==> src/rtl/mold_message_splitter_if.sv <==
`default_nettype none
// ============================================================================
//  Module      : mold_message_splitter_if
//  Description : Bundles the packet-beat input channel and the ITCH message
//                byte output channel of the MoldUDP64 message splitter.
//                  dataIn/dataValid/dataReady/dataLast/lastBytes - beat channel
//                  counter      - beat index within the packet
//                  messageCount - decoded MoldUDP64 message count
//                  msgValid/msgReady/msgData/msgFirst/msgLast - byte stream
//                  truncErr     - packet ended inside a message block
//                Modport slave is the splitter's view; master is the view of
//                the surrounding environment (decoder upstream, parser
//                downstream).
//  Revision    : 1.0 - initial release
// ============================================================================
interface mold_message_splitter_if #(
    parameter int CNT_W = 8
);
    logic [63:0]      dataIn;
    logic             dataValid;
    logic             dataReady;
    logic             dataLast;
    logic [2:0]       lastBytes;
    logic [CNT_W-1:0] counter;
    logic [15:0]      messageCount;

    logic             msgValid;
    logic             msgReady;
    logic [7:0]       msgData;
    logic             msgFirst;
    logic             msgLast;
    logic             truncErr;

    modport slave (
        input  dataIn, dataValid, dataLast, lastBytes, counter, messageCount,
        input  msgReady,
        output dataReady,
        output msgValid, msgData, msgFirst, msgLast, truncErr
    );

    modport master (
        output dataIn, dataValid, dataLast, lastBytes, counter, messageCount,
        output msgReady,
        input  dataReady,
        input  msgValid, msgData, msgFirst, msgLast, truncErr
    );
endinterface
`default_nettype wire

==> src/rtl/mold_message_splitter.sv <==
`default_nettype none
// ============================================================================
//  Module      : mold_message_splitter
//  Description : Walks the MoldUDP64 message blocks (2-byte big-endian length
//                followed by the body) that follow the packet header and
//                emits every ITCH message as a byte stream with first/last
//                framing. Narrows 8 bytes/beat to 1 byte/cycle and therefore
//                backpressures the beat channel.
//  Ports       : clk  - clock, rising edge
//                rst  - synchronous active-high reset
//                bus  - slave side of mold_message_splitter_if (beat channel
//                       in, message byte stream out, truncErr pulse)
//  Parameters  : PAYLOAD_START - beat index of the first payload beat
//                CNT_W         - width of the beat index
//  Revision    : 1.0 - initial release
// ============================================================================
module mold_message_splitter #(
    parameter int PAYLOAD_START = 8,
    parameter int CNT_W         = 8
) (
    input  logic                      clk,
    input  logic                      rst,
    mold_message_splitter_if.slave    bus
);

    localparam logic [CNT_W-1:0] c_PSTART    = CNT_W'(PAYLOAD_START);
    localparam logic [15:0]      c_MC_HBEAT  = 16'h0000;
    localparam logic [15:0]      c_MC_EOS    = 16'hFFFF;

    typedef enum logic [2:0] {
        ST_IDLE   = 3'd0,
        ST_LEN_HI = 3'd1,
        ST_LEN_LO = 3'd2,
        ST_BODY   = 3'd3,
        ST_DRAIN  = 3'd4
    } state_t;

    // ------------------------------------------------------------------------
    // Registers
    // ------------------------------------------------------------------------
    state_t      r_state;
    state_t      w_state_nxt;

    logic [63:0] r_hold_data;
    logic [3:0]  r_hold_cnt;     // valid bytes in the held beat, 1..8
    logic        r_hold_last;    // held beat is the packet's last beat
    logic        r_hold_valid;
    logic [2:0]  r_ptr;          // next byte of the held beat to process

    logic [15:0] r_msgs_left;
    logic [7:0]  r_len_hi;
    logic [15:0] r_remain;       // body bytes still owed for this message
    logic        r_first;

    // ------------------------------------------------------------------------
    // Combinational control
    // ------------------------------------------------------------------------
    logic [7:0]  w_byte;
    logic [15:0] w_len;
    logic        w_final_byte;
    logic        w_msg_valid;
    logic        w_consume;
    logic        w_hold_done;
    logic        w_pkt_done;
    logic        w_data_ready;
    logic        w_accept;
    logic        w_load;
    logic        w_first_payload;
    logic        w_msgs_dec;
    logic        w_trunc;
    logic [3:0]  w_beat_cnt;

    always_comb begin
        w_byte       = r_hold_data[{r_ptr, 3'b000} +: 8];
        w_len        = {r_len_hi, w_byte};
        w_final_byte = r_hold_valid && ({1'b0, r_ptr} == (r_hold_cnt - 4'd1));
        // msgValid depends on registers only, never on msgReady.
        w_msg_valid  = (r_state == ST_BODY) && r_hold_valid;

        w_consume = 1'b0;
        case (r_state)
            ST_LEN_HI: w_consume = r_hold_valid && (r_msgs_left != 16'd0);
            ST_LEN_LO: w_consume = r_hold_valid;
            ST_DRAIN:  w_consume = r_hold_valid;
            ST_BODY:   w_consume = w_msg_valid && bus.msgReady;
            default:   w_consume = 1'b0;
        endcase

        w_hold_done = w_consume && w_final_byte;
        w_pkt_done  = w_hold_done && r_hold_last;

        // Reload in the same cycle the last held byte leaves: no bubble.
        w_data_ready    = !rst && (!r_hold_valid || w_hold_done);
        w_accept        = bus.dataValid && w_data_ready;
        w_load          = w_accept && (bus.counter >= c_PSTART);
        w_first_payload = w_load && (bus.counter == c_PSTART);

        w_beat_cnt = 4'd8;
        if (bus.dataLast && (bus.lastBytes != 3'd0)) begin
            w_beat_cnt = {1'b0, bus.lastBytes};
        end
    end

    // Next-state logic
    always_comb begin
        w_state_nxt = r_state;
        w_msgs_dec  = 1'b0;

        case (r_state)
            ST_IDLE: begin
                if (w_load) begin
                    w_state_nxt = ST_LEN_HI;
                end
            end
            ST_LEN_HI: begin
                if (r_msgs_left == 16'd0) begin
                    w_state_nxt = ST_DRAIN;
                end else if (w_consume) begin
                    w_state_nxt = ST_LEN_LO;
                end
            end
            ST_LEN_LO: begin
                if (w_consume) begin
                    if (w_len == 16'd0) begin
                        w_msgs_dec  = 1'b1;
                        w_state_nxt = ST_LEN_HI;
                    end else begin
                        w_state_nxt = ST_BODY;
                    end
                end
            end
            ST_BODY: begin
                if (w_consume && (r_remain == 16'd1)) begin
                    w_msgs_dec  = 1'b1;
                    w_state_nxt = ST_LEN_HI;
                end
            end
            ST_DRAIN: begin
                w_state_nxt = ST_DRAIN;
            end
            default: begin
                w_state_nxt = ST_IDLE;
            end
        endcase

        // End of packet overrides everything; a payload beat loading in the
        // same cycle starts the next walk straight away.
        if (w_pkt_done) begin
            w_state_nxt = w_load ? ST_LEN_HI : ST_IDLE;
        end

        // Packet ended inside a block: after the high length byte, after a
        // non-zero length, or with body bytes still owed.
        w_trunc = w_pkt_done &&
                  ((r_state == ST_LEN_HI) ||
                   ((r_state == ST_LEN_LO) && (w_len != 16'd0)) ||
                   ((r_state == ST_BODY) && (r_remain > 16'd1)));
    end

    // ------------------------------------------------------------------------
    // State register
    // ------------------------------------------------------------------------
    always_ff @(posedge clk) begin
        if (rst) begin
            r_state <= ST_IDLE;
        end else begin
            r_state <= w_state_nxt;
        end
    end

    // ------------------------------------------------------------------------
    // Hold register and block-walk datapath
    // ------------------------------------------------------------------------
    always_ff @(posedge clk) begin
        if (rst) begin
            r_hold_data  <= 64'd0;
            r_hold_cnt   <= 4'd0;
            r_hold_last  <= 1'b0;
            r_hold_valid <= 1'b0;
            r_ptr        <= 3'd0;
            r_msgs_left  <= 16'd0;
            r_len_hi     <= 8'd0;
            r_remain     <= 16'd0;
            r_first      <= 1'b0;
        end else begin
            if (w_load) begin
                r_hold_data  <= bus.dataIn;
                r_hold_cnt   <= w_beat_cnt;
                r_hold_last  <= bus.dataLast;
                r_hold_valid <= 1'b1;
                r_ptr        <= 3'd0;
            end else if (w_hold_done) begin
                r_hold_valid <= 1'b0;
            end else if (w_consume) begin
                r_ptr <= r_ptr + 3'd1;
            end

            if ((r_state == ST_LEN_HI) && w_consume) begin
                r_len_hi <= w_byte;
            end

            if ((r_state == ST_LEN_LO) && w_consume) begin
                r_remain <= w_len;
                r_first  <= 1'b1;
            end

            if ((r_state == ST_BODY) && w_consume) begin
                r_remain <= r_remain - 16'd1;
                r_first  <= 1'b0;
            end

            // Heartbeat and end-of-session carry no message blocks.
            if (w_first_payload) begin
                if ((bus.messageCount == c_MC_HBEAT) || (bus.messageCount == c_MC_EOS)) begin
                    r_msgs_left <= 16'd0;
                end else begin
                    r_msgs_left <= bus.messageCount;
                end
            end else if (w_pkt_done) begin
                r_msgs_left <= 16'd0;
            end else if (w_msgs_dec) begin
                r_msgs_left <= r_msgs_left - 16'd1;
            end
        end
    end

    // ------------------------------------------------------------------------
    // Outputs
    // ------------------------------------------------------------------------
    assign bus.dataReady = w_data_ready;
    assign bus.msgValid  = w_msg_valid;
    assign bus.msgData   = w_msg_valid ? w_byte : 8'h00;
    assign bus.msgFirst  = w_msg_valid && r_first;
    // A truncated message still gets a closing byte on the packet's end.
    assign bus.msgLast   = w_msg_valid &&
                           ((r_remain == 16'd1) || (r_hold_last && w_final_byte));
    assign bus.truncErr  = w_trunc;

endmodule
`default_nettype wire

==> src/flat_wrapper.sv <==
// flat-port wrapper written by rule: the top's interface ports become plain ports
module mold_message_splitter_flat 
#(
    parameter int PAYLOAD_START = 8,
    parameter int CNT_W         = 8
)
  (clk, rst, bus_dataIn, bus_dataValid, bus_dataLast, bus_lastBytes, bus_counter, bus_messageCount, bus_msgReady, bus_dataReady, bus_msgValid, bus_msgData, bus_msgFirst, bus_msgLast, bus_truncErr);
  mold_message_splitter_if #(.CNT_W(CNT_W)) bus_i ();
  input  logic clk;
  input  logic rst;
  input wire logic [$bits(bus_i.dataIn)-1:0] bus_dataIn;
  input wire logic [$bits(bus_i.dataValid)-1:0] bus_dataValid;
  input wire logic [$bits(bus_i.dataLast)-1:0] bus_dataLast;
  input wire logic [$bits(bus_i.lastBytes)-1:0] bus_lastBytes;
  input wire logic [$bits(bus_i.counter)-1:0] bus_counter;
  input wire logic [$bits(bus_i.messageCount)-1:0] bus_messageCount;
  input wire logic [$bits(bus_i.msgReady)-1:0] bus_msgReady;
  output wire logic [$bits(bus_i.dataReady)-1:0] bus_dataReady;
  output wire logic [$bits(bus_i.msgValid)-1:0] bus_msgValid;
  output wire logic [$bits(bus_i.msgData)-1:0] bus_msgData;
  output wire logic [$bits(bus_i.msgFirst)-1:0] bus_msgFirst;
  output wire logic [$bits(bus_i.msgLast)-1:0] bus_msgLast;
  output wire logic [$bits(bus_i.truncErr)-1:0] bus_truncErr;
  assign bus_i.dataIn = bus_dataIn;
  assign bus_i.dataValid = bus_dataValid;
  assign bus_i.dataLast = bus_dataLast;
  assign bus_i.lastBytes = bus_lastBytes;
  assign bus_i.counter = bus_counter;
  assign bus_i.messageCount = bus_messageCount;
  assign bus_i.msgReady = bus_msgReady;
  assign bus_dataReady = bus_i.dataReady;
  assign bus_msgValid = bus_i.msgValid;
  assign bus_msgData = bus_i.msgData;
  assign bus_msgFirst = bus_i.msgFirst;
  assign bus_msgLast = bus_i.msgLast;
  assign bus_truncErr = bus_i.truncErr;
  mold_message_splitter #(.PAYLOAD_START(PAYLOAD_START), .CNT_W(CNT_W)) u_core (.clk(clk), .rst(rst), .bus(bus_i));
endmodule
==> config.mk <==
export PLATFORM = asap7
export DESIGN_NAME = mold_message_splitter_flat
export DESIGN_NICKNAME = d
export VERILOG_FILES = /design/src/rtl/mold_message_splitter_if.sv /design/src/rtl/mold_message_splitter.sv /design/src/flat_wrapper.sv
export SDC_FILE = /design/constraint.sdc
export NUM_CORES = 1
export LEC_CHECK = 0
export CELL_PAD_IN_SITES_DETAIL_PLACEMENT = 1
export CELL_PAD_IN_SITES_GLOBAL_PLACEMENT = 1
export CORE_MARGIN = 1
export CORE_UTILIZATION = 42
export CORNER = BC
export CTS_CLUSTER_SIZE = 28
export DETAILED_ROUTE_END_ITERATION = 10
export DONT_BUFFER_PORTS = 1
export HOLD_SLACK_MARGIN = 8.0
export PLACE_DENSITY_LB_ADDON = 0.1
export RECOVER_POWER = 50
export SLEW_MARGIN = 20
export SYNTH_ARGS = -nofsm -noshare
export SYNTH_HDL_FRONTEND = slang
export SYNTH_SLANG_ARGS = --single-unit
==> constraint.sdc <==
# times in ps, capacitances in fF
create_clock -name clk -period 310 [get_ports clk]
set_input_delay 31 -clock clk [delete_from_list [all_inputs] [get_ports clk]]
set_output_delay 31 -clock clk [all_outputs]
set_load 2 [all_outputs]
# ---- Word level (Yosys, flattened, before mapping)
# Index checks and enable logic that the tools add are counted.
dict set report word_totals {
  out_inout_bits 13
  inputBits 96
  reg_bits 117
  elab_cells 97
}
dict set report op_classes {
  n_lt_le_gt_ge 2
  n_reduce_logical 43
  bitwise_logic 1
  muxes 24
  shifts 1
  n_addsub 4
  eq_ne 12
}
# cell n
set op_table {}
lappend op_table {{$mux 16} 6}
lappend op_table {{$shiftx 64x7->8} 1}
lappend op_table {{$logic_not 16->1} 3}
lappend op_table {{$reduce_bool 16->1} 2}
lappend op_table {{$sub 16x1->16 const B} 2}
lappend op_table {{$logic_and 1x1->1} 21}
lappend op_table {{$mux 3} 6}
lappend op_table {{$eq 16x1->1 const B} 1}
lappend op_table {{$eq 16x16->1 const B} 1}
lappend op_table {{$gt 16x1->1 const B} 1}
lappend op_table {{$pmux 3 s5} 1}
lappend op_table {{$ne 3x1->1 const B} 3}
lappend op_table {{$eq 8x4->1 const B} 1}
lappend op_table {{$ge 8x4->1 const B} 1}
lappend op_table {{$mux 8} 1}
lappend op_table {{$eq 3x2->1 const B} 2}
lappend op_table {{$mux 1} 6}
lappend op_table {{$reduce_bool 3->1} 2}
lappend op_table {{$reduce_or 2->1} 3}
lappend op_table {{$logic_or 1x1->1} 5}
lappend op_table {{$eq 3x4->1} 1}
lappend op_table {{$mux 4} 1}
lappend op_table {{$ne 4x1->1 const B} 1}
lappend op_table {{$reduce_and 4->1} 1}
lappend op_table {{12 further kinds} 14}

# ---- Depth between registers and ports, before layout
# Gate-level depths: netlist (run 1).
dict set report logic_depth {
  depth_word 12
  mapped_depth 11
  depth_no_buf 8
}

# ---- Worst setup path before layout (run 1)
# OpenSTA, ideal clock, no wires.
dict set report synth_timing {
  path_kind {reg2reg}
  from {register u_core.r_ptr[2]}
  to {register u_core.r_msgs_left[13]}
  stages_incl_launch_ff 11
  t_required_ps 294.7
  slack_ps 27.9
  n_path_buf 2
  arrival_ps 266.8
  setup_time_ps 15.3
  period_less_slack_ps 282.1
  cell_sequence {DFFHQNx1 -> INVx2 -> BUFx2 -> OA211x2 -> OR3x1 -> AO22x1 -> OR5x1 -> OA211x2 -> BUFx3 -> NAND2x1 -> AND3x1}
}
dict set report synth_between {
  elab_chain_len 9
  elab_cells_between_ends 17
  cone_classes {1 x eq/ne; 1 x shift; 5 x mux; 10 x reduce/logical}
}
# element line
set synth_lines {}
lappend synth_lines {{start, declared} mold_message_splitter.sv:48} ;# logic [2:0] r_ptr;
lappend synth_lines {{start signal, assigned} mold_message_splitter.sv:195} ;# r_ptr <= r_ptr + 3'd1;
lappend synth_lines {{branches (longest 9 deep; another with $shiftx 64x7->8)} --}
lappend synth_lines {{end signal, assigned} mold_message_splitter.sv:217} ;# r_msgs_left <= bus.messageCount;
lappend synth_lines {{end signal, assigned} mold_message_splitter.sv:222} ;# r_msgs_left <= r_msgs_left - 16'd1;
lappend synth_lines {{end, declared} mold_message_splitter.sv:50} ;# logic [15:0] r_msgs_left;
# Several ways; the timed one is not identified.
# A chain may end at the register's enable or synchronous reset.

# ---- Worst setup path after layout (run 1)
dict set report layout_timing {
  from {register u_core.r_ptr[0]}
  to {output port bus_truncErr}
}
dict set report layout_between {
  elab_chain_len 6
  elab_cells_between_ends 10
  cone_classes {1 x eq/ne; 1 x shift; 8 x reduce/logical}
}
# element line
set layout_lines {}
lappend layout_lines {{$shiftx 64x7->8} mold_message_splitter.sv:74} ;# w_byte = r_hold_data[{r_ptr, 3'b000} +: 8];
lappend layout_lines {{$reduce_bool 16->1} mold_message_splitter.sv:156} ;# ((r_state == ST_LEN_LO) && (w_len != 16'd0)) ||
lappend layout_lines {{$logic_and 1x1->1} mold_message_splitter.sv:156}
lappend layout_lines {{$logic_or 1x1->1} mold_message_splitter.sv:155} ;# ((r_state == ST_LEN_HI) ||
lappend layout_lines {{$logic_or 1x1->1} mold_message_splitter.sv:156}
lappend layout_lines {{$logic_and 1x1->1 *} mold_message_splitter.sv:154} ;# w_trunc = w_pkt_done &&
lappend layout_lines {{end, declared} flat_wrapper.sv:23} ;# output wire logic [$bits(bus_i.truncErr)-1:0] bus_truncErr;
# Mark *: on every way between the ends. The rest lies on a longest branch, timed or not.

==> impl_results.md, run 1 <==
* Vias in the first global route at ~8000
* N_diodes at 0
* Peak supply drop at 4.62 mV
* Die area at about 290 um^2
* Unrepaired setup endpoints after global routing: true
* Placer Congestion at between 0.5 and 0.6
* Status: finished with violations
* Violated checks: setup timing
* Initial Util at 0.427
* Syn Inst Count at between 700 and 800
* Initial DRC Count at between 150 and 200
* Largest net degree at the start of global routing at 52
* WL final at 3.01 mm
* Share of the synthesized area in the top cell type at 0.360
* Remaining antenna violation count at 0
* Post-synthesis sequential area ratio at 0.360
* Num CTS Buffers at 17
* Post-synthesis net count at approximately 860
* Worst path required time at 279 ps
* Fill cells at 1695
* Die width at 17.0 um
* Worst-case reg-to-reg path depth at 10
* Fin crit share at 1.06
* Clock Sinks at around 120
* R2r endpoint: u_core.r_hold_data[58]
* Fmax at approximately 3 GHz
* I/O pin total at between 100 and 150
* GRT Overall Usage at 0.108
* Mapped Area at between 90 and 100 um^2
* Max-slew headroom at 0.387
* CTS tree: built
* Post-synth cell types at 31
* Synthesized area per cell at about 0.12 um^2
* Worst Setup Start Kind: register
* Top cells by area, synth: DFFHQNx1, AND3x1, NAND2x1
* Worst-path clk slew at 13 ps
* Die height at ~17 um
* Reg area at 34.1 um^2
* H-tree Lvls at 4
* Yosys top cell by area: DFFHQNx1
* Clock skew at between 4 and 5 ps
* Vias/cell at ~7.3
* Core area at ~220 um^2
* Skew-Pair Late Insertion Delay at ~63 ps
* HPWL after DPL at approximately 1.7 mm
* Clk buf depth at 2
* Power Dens Cells at 13400 nW/um^2
* Area grow syn2layout at 34.9%
* Worst R2R Start: u_core.r_ptr[2]
* Tmin final at 328 ps
* Grt total ovfl at 0
* Combinational share of power at 0.175
* Max cap viols at 0
* Hold Path Sink: u_core.r_msgs_left[5]
* Slew @ Worst Pin at 196 ps
* Fin worst setup slack at -17.7 ps
* Via Count at 8791
* Max Transition Viols Final at 0
* Buffers on Ports at 0
* Crit path kind: register to output port
* Final Setup Violations at 1
* Sw Pwr at around 470 uW
* Sequential power share at 0.370
* Syn. warnings at 1
* Arr. time, crit path at 297 ps
* NumNets Final at 1185
* Pre-antenna DRT Iters at 6
* Lkg Pwr at roughly 0.09 uW
* Worst Path Max Fanout at 5
* Hold path cells at 4
* Net Sw Frac at 0.271
* Per-cell routed wire length at 2.48 um
* First-pass GRT wire length at around 4.0 mm
* Crit end category: output port
* Row count at 55
* Hold WC Path Type: input port to register
* Clk root buf: BUFx4
* Drt drc at 0
* Flops & latches, synth at 117
* Share of layout cells above drive strength 1 at 0.495
* Hold path startpoint: bus_messageCount[5]
* Reg-to-reg slack, setup at around 0.44 ps
* Hold Slack at approximately 9 ps
* Multi-input gate area in the final layout at between 50 and 60 um^2
* Clock Power Share at 0.454
* Final Hold Viols at 0
* Final setup TNS at -17.7 ps
* P_int at between 1000 and 1500 uW
==> synth_stat cells <==
cell / number
BUFx6f: 4
OA21x2: 49
XNOR2x2: 11
BUFx3: 3
OAI21x1: 38
AO221x1: 16
OR2x2: 1
AO32x1: 1
DFFHQNx1: 117
NOR3x1: 2
INVx2: 1
AND5x1: 9
BUFx4f: 1
INVx1: 63
AO21x1: 59
NOR2x1: 15
AND4x1: 16
AOI22x1: 4
OR4x1: 6
BUFx2: 48
OA22x2: 2
OAI22x1: 2
AO22x1: 5
NAND2x1: 72
AND2x2: 33
AOI21x1: 10
OR5x1: 4
XOR2x2: 1
OR3x1: 28
OA211x2: 54
AND3x1: 92
==> sequential cells by signal (all words and copies together), names as in the netlist <==
register,flops
u_core.r_hold_data,64
u_core.r_msgs_left,16
u_core.r_remain,16
u_core.r_len_hi,8
u_core.r_hold_cnt,4
u_core.r_ptr,3
u_core.r_state,3
u_core.r_first,1
u_core.r_hold_last,1
u_core.r_hold_valid,1
==> layout by cell type (no fill, tap or decap), drive strengths merged <==
master,count
BUF,380
DFFHQN,117
AND3,92
NAND2,72
INV,71
AO21,59
OA211,54
OA21,49
OAI21,38
AND2,33
OR3,28
AND4,16
AO221,16
NOR2,15
XNOR2,11
AOI21,10
AND5,9
OR4,6
AO22,5
OR5,4
AOI22,4
CKINVDC,4
NOR3,2
OA22,2
OAI22,2
XOR2,1
OR2,1
AO32,1
==> worst max-delay path by stage <==
stage                             end  depth (start not counted)             from
2_1_floorplan  u_core.r_msgs_left[13]                         10  u_core.r_ptr[2]
3_3_place_gp   u_core.r_msgs_left[12]                         10  u_core.r_ptr[0]
3_5_place_dp   u_core.r_msgs_left[15]                         10  u_core.r_ptr[0]
4_1_cts                  bus_truncErr                          8  u_core.r_ptr[0]
5_1_grt                  bus_truncErr                          9  u_core.r_ptr[0]
6_report                 bus_truncErr                          9  u_core.r_ptr[0]
==> critical path: stages (launching register included) <==
cell and delay [ps]:
DFFHQNx2 46, BUFx6f 17, BUFx6f 15, NAND2x1 7, OA211x2 28, OR3x1 23, AO22x1 21, OR5x1 35
AND4x1 18, OA21x2 21
==> metal layers <==
layer	up-vias	routed length, um	track usage
M1	3382	-	-
M2	4829	1070	0.222
M3	468	1610	0.238
M4	110	191	0.0293
M5	2	132	0.0308
M6	0	0	0
M7	-	0	0
==> repair_timing <==
item | CTS | global route
hold endpoints to repair | 96 | 69
resized for setup | 20 | 1
gates cloned | 5 | 0
pin swaps | 19 | 15
endpoints found under the setup margin | 1 | 1
setup buffers | 14 | 5
hold buffers | 181 | 129
==> cell type report <==
class	count	area share
Multi-Input combinational cell	530	0.418
Sequential cell	117	0.267
Timing Repair Buffer	359	0.215
Clock buffer	21	0.0372
Tap cell	110	0.0251
Inverter	64	0.0221
Clock inverter	11	0.0158
==> kinds of logic after synthesis <==
kind of cell              share of synthesized area
and+or+nand+nor                               0.265
buffers and inverters                        0.0767
DFF                                           0.360
AOI/OAI and AO/OA                             0.278
xor gates and xnor gates                     0.0203
==> stage by stage <==
step	worst slack, ps	cells	cell area [um^2]	util	total power, uW
finish	-17.7	1212	128	0.576	1720
global route	-22.7	1212	128	0.576	1750
CTS	-14.7	1078	119	0.534	1670
detailed placement	13.9	846	96.5	0.434	834
global placement	18.8	846	96.5	0.434	832
floorplan	27.9	767	94.8	-	819
==> power groups by stage <==
stage | Sequential (uW) | Combinational (uW) | Clock, uW
finish | 636 | 301 | 780
global route | 636 | 311 | 801
CTS | 635 | 255 | 778
detailed placement | 653 | 182 | 0
global placement | 653 | 179 | 0
floorplan | 648 | 171 | 0
Note: power is estimated with default switching activity, not from simulation.
==> run 2: changes to the inputs <==
--- a/config.mk
+++ b/config.mk
@@ -16,7 +16,7 @@
 export HOLD_SLACK_MARGIN = 8.0
 export PLACE_DENSITY_LB_ADDON = 0.1
 export RECOVER_POWER = 50
-export SLEW_MARGIN = 20
+export SETUP_SLACK_MARGIN = 40.0
 export SYNTH_ARGS = -nofsm -noshare
 export SYNTH_HDL_FRONTEND = slang
 export SYNTH_SLANG_ARGS = --single-unit
==> run 2 against run 1 <==
Effect of this change:
- the run still ends with setup timing unresolved
- fmax down 4.9%
- largest cell class unchanged
- first-iteration DRC count up 34%
- combinational power grew 9.6%
- sequential power about the same
- sequential cell count is the same
- routed wire length rose by 7.8%
==> impl_results.md, run 2 (synthesized netlist as in run 1, its figures left out) <==
* Vias in the first global route at 7839
* Fmax at ~2.9 GHz
* Most common cell after layout, fill and taps aside: BUFx2
* Worst path top cell family by delay: simple AND/OR/NAND/NOR gates
* Via Count at a little over 9000
* Final Setup Violations at 17
* Placer Congestion at 0.546
* Clk root buf: BUFx4
* Worst R2R Start: u_core.r_ptr[0]
* Peak supply drop at 4.86 mV
* Slowest CP cell: DFFHQNx2
* Worst Path Max Fanout at 20
* WL final at roughly 3.2 mm
* I/O pin total at ~110
* H-tree Lvls at 4
* Initial DRC Count at approximately 210
* Critical path, cell by cell: BUFx3 > BUFx12f > OA211x2 > OR3x1 > AO21x1 > OR5x1 > AND4x1 > OA21x2
* Die area at 290 um^2
* Max Transition Viols Final at 0
* Grt total ovfl at 0
* Cell count after placement at approximately 850
* Hold WC Path Type: input port to register
* Power Dens Cells at 13400 nW/um^2
* Remaining antenna violation count at 0
* CTS tree: built
* Arr. time, crit path at approximately 310 ps
* Worst path required time at approximately 280 ps
* GRT Overall Usage at 0.112
* Vias/cell at about 7.4
* Crit end category: output port
* Max cap viols at 0
* Max-slew headroom at 0.354
* N_diodes at 0
* Buffers on Ports at 0
* Hold Slack at 11.3 ps
* Lkg Pwr at a little over 0.1 uW
* Power Total at 1810 uW
* Hold path cells at 4
* Pre-antenna DRT Iters at 4
* Fin crit share at 1.11
* HPWL after DPL at ~1.7 mm
* R2r endpoint: u_core.r_msgs_left[5]
* Row count at 55
* Fill cells at 1724
* First-pass GRT wire length at 4.07 mm
* Clock Sinks at around 120
* Unrepaired setup endpoints after global routing: true
* Core area at between 200 and 250 um^2
* Max FFs per register at 64
* Hold path startpoint: bus_messageCount[1]
* Most frequent cells in the layout: BUFx2, DFFHQNx1, AND3x1
* Reg-to-reg slack, setup at -19 ps
* NumNets Final at ~1200
* Layout Cells excl Fill at around 1200
* Worst-path clk slew at between 10 and 15 ps
* Fin worst setup slack at -34.7 ps
* Biggest cell delay along the critical path at around 54 ps
* Clk buf depth at 2
* Largest net degree at the start of global routing at 43
* Worst Setup Start Kind: register
* Regs by FF count: u_core.r_hold_data x64, u_core.r_msgs_left x16, u_core.r_remain x16
* Place WS at 12.9 ps
* Drt drc at 0
* Crit path kind: register to output port
* Die height at approximately 17 um
* Area grow syn2layout at 42.5%
* Largest Register: u_core.r_hold_data
* Die width at roughly 17 um
* Violated checks: setup timing
* Final Hold Viols at 0
* Clock skew at roughly 11 ps
* Status: finished with violations
* CP Buf/Inv Count at 2
* Per-cell routed wire length at between 2 and 3 um
* Worst-case reg-to-reg path depth at 11
* Num CTS Buffers at 17
* Tmin final at 345 ps
* Initial Util at 0.427
* Hold Path Sink: u_core.r_msgs_left[1]
* Slew @ Worst Pin at between 200 and 250 ps
* Skew-Pair Late Insertion Delay at slightly below 70 ps
* Share of layout cells above drive strength 1 at 0.538
==> run 2: cell types whose count changed in the layout (fill, tap and decap cells not counted), moves of 9 or more <==
cell,previous run,this run
NAND2x2,0,18
BUFx3,31,63
NAND2x1,72,55
BUFx2,318,295
BUFx6f,9,18
DFFHQNx2,1,10
DFFHQNx1,116,107
==> run 2: layer usage <==
layer	routed length, um	up-vias	track usage
M6	0	0	0
M2	1110	5074	0.231
M3	1710	560	0.248
M1	-	3445	-
M4	279	113	0.0299
M7	0	-	0
M5	142	0	0.0304
==> run 2: layout make-up <==
class	instances	area, um^2	area share
timing repair buffer	389	32.7	0.242
sequential	117	34.3	0.254
multi-input combinational	531	54.7	0.405
inverter	64	2.84	0.0210
tap	110	3.21	0.0237
clock inverter	9	1.88	0.0139
clock buffer	23	5.47	0.0405
==> run 2: worst register-to-register path, stage by stage, from the launching register on <==
cell and delay [ps]:
DFFHQNx2 54, BUFx3 22, BUFx12f 16, OA211x2 37
OR3x1 25, AO21x1 16, OR5x1 37, BUFx3 16
OA211x2 34, BUFx6f 27, NAND2x2 9, AND3x1 19
==> run 2: worst max path at each step <==
stage                     from                     end  slack [ps]  cells past startpoint
6_report       u_core.r_ptr[0]            bus_truncErr         -35                      8
5_1_grt        u_core.r_ptr[0]            bus_truncErr         -36                      8
4_1_cts        u_core.r_ptr[0]            bus_truncErr         -17                      8
3_5_place_dp   u_core.r_ptr[0]  u_core.r_msgs_left[13]          13                     10
3_3_place_gp   u_core.r_ptr[0]  u_core.r_msgs_left[13]          16                     10
2_1_floorplan  u_core.r_ptr[2]   u_core.r_msgs_left[2]          39                     10
==> run 2: power breakdown <==
part	switching, uW	total (uW)	internal, uW
registers	24.6	637	612
clock network	315	847	533
logic	138	330	191
total	478	1810	1340
==> run 2: per-stage QoR <==
step	utilization	area [um^2]	setup TNS, ps
after floorplan	-	95.3	0
after global placement	0.435	96.7	0
after detailed placement	0.435	96.7	0
after CTS	0.533	118	-16.9
after global routing	0.608	135	-286
final	0.608	135	-292
==> run 2: repair_timing <==
item / in CTS / in global routing
endpoints found under the hold margin: 97 / 56
setup buffers: 3 / 37
endpoints found under the setup margin: 28 / 56
hold buffers: 180 / 131
cloned: 4 / 8
gates resized for setup: 22 / 70
pin swaps: 4 / 35
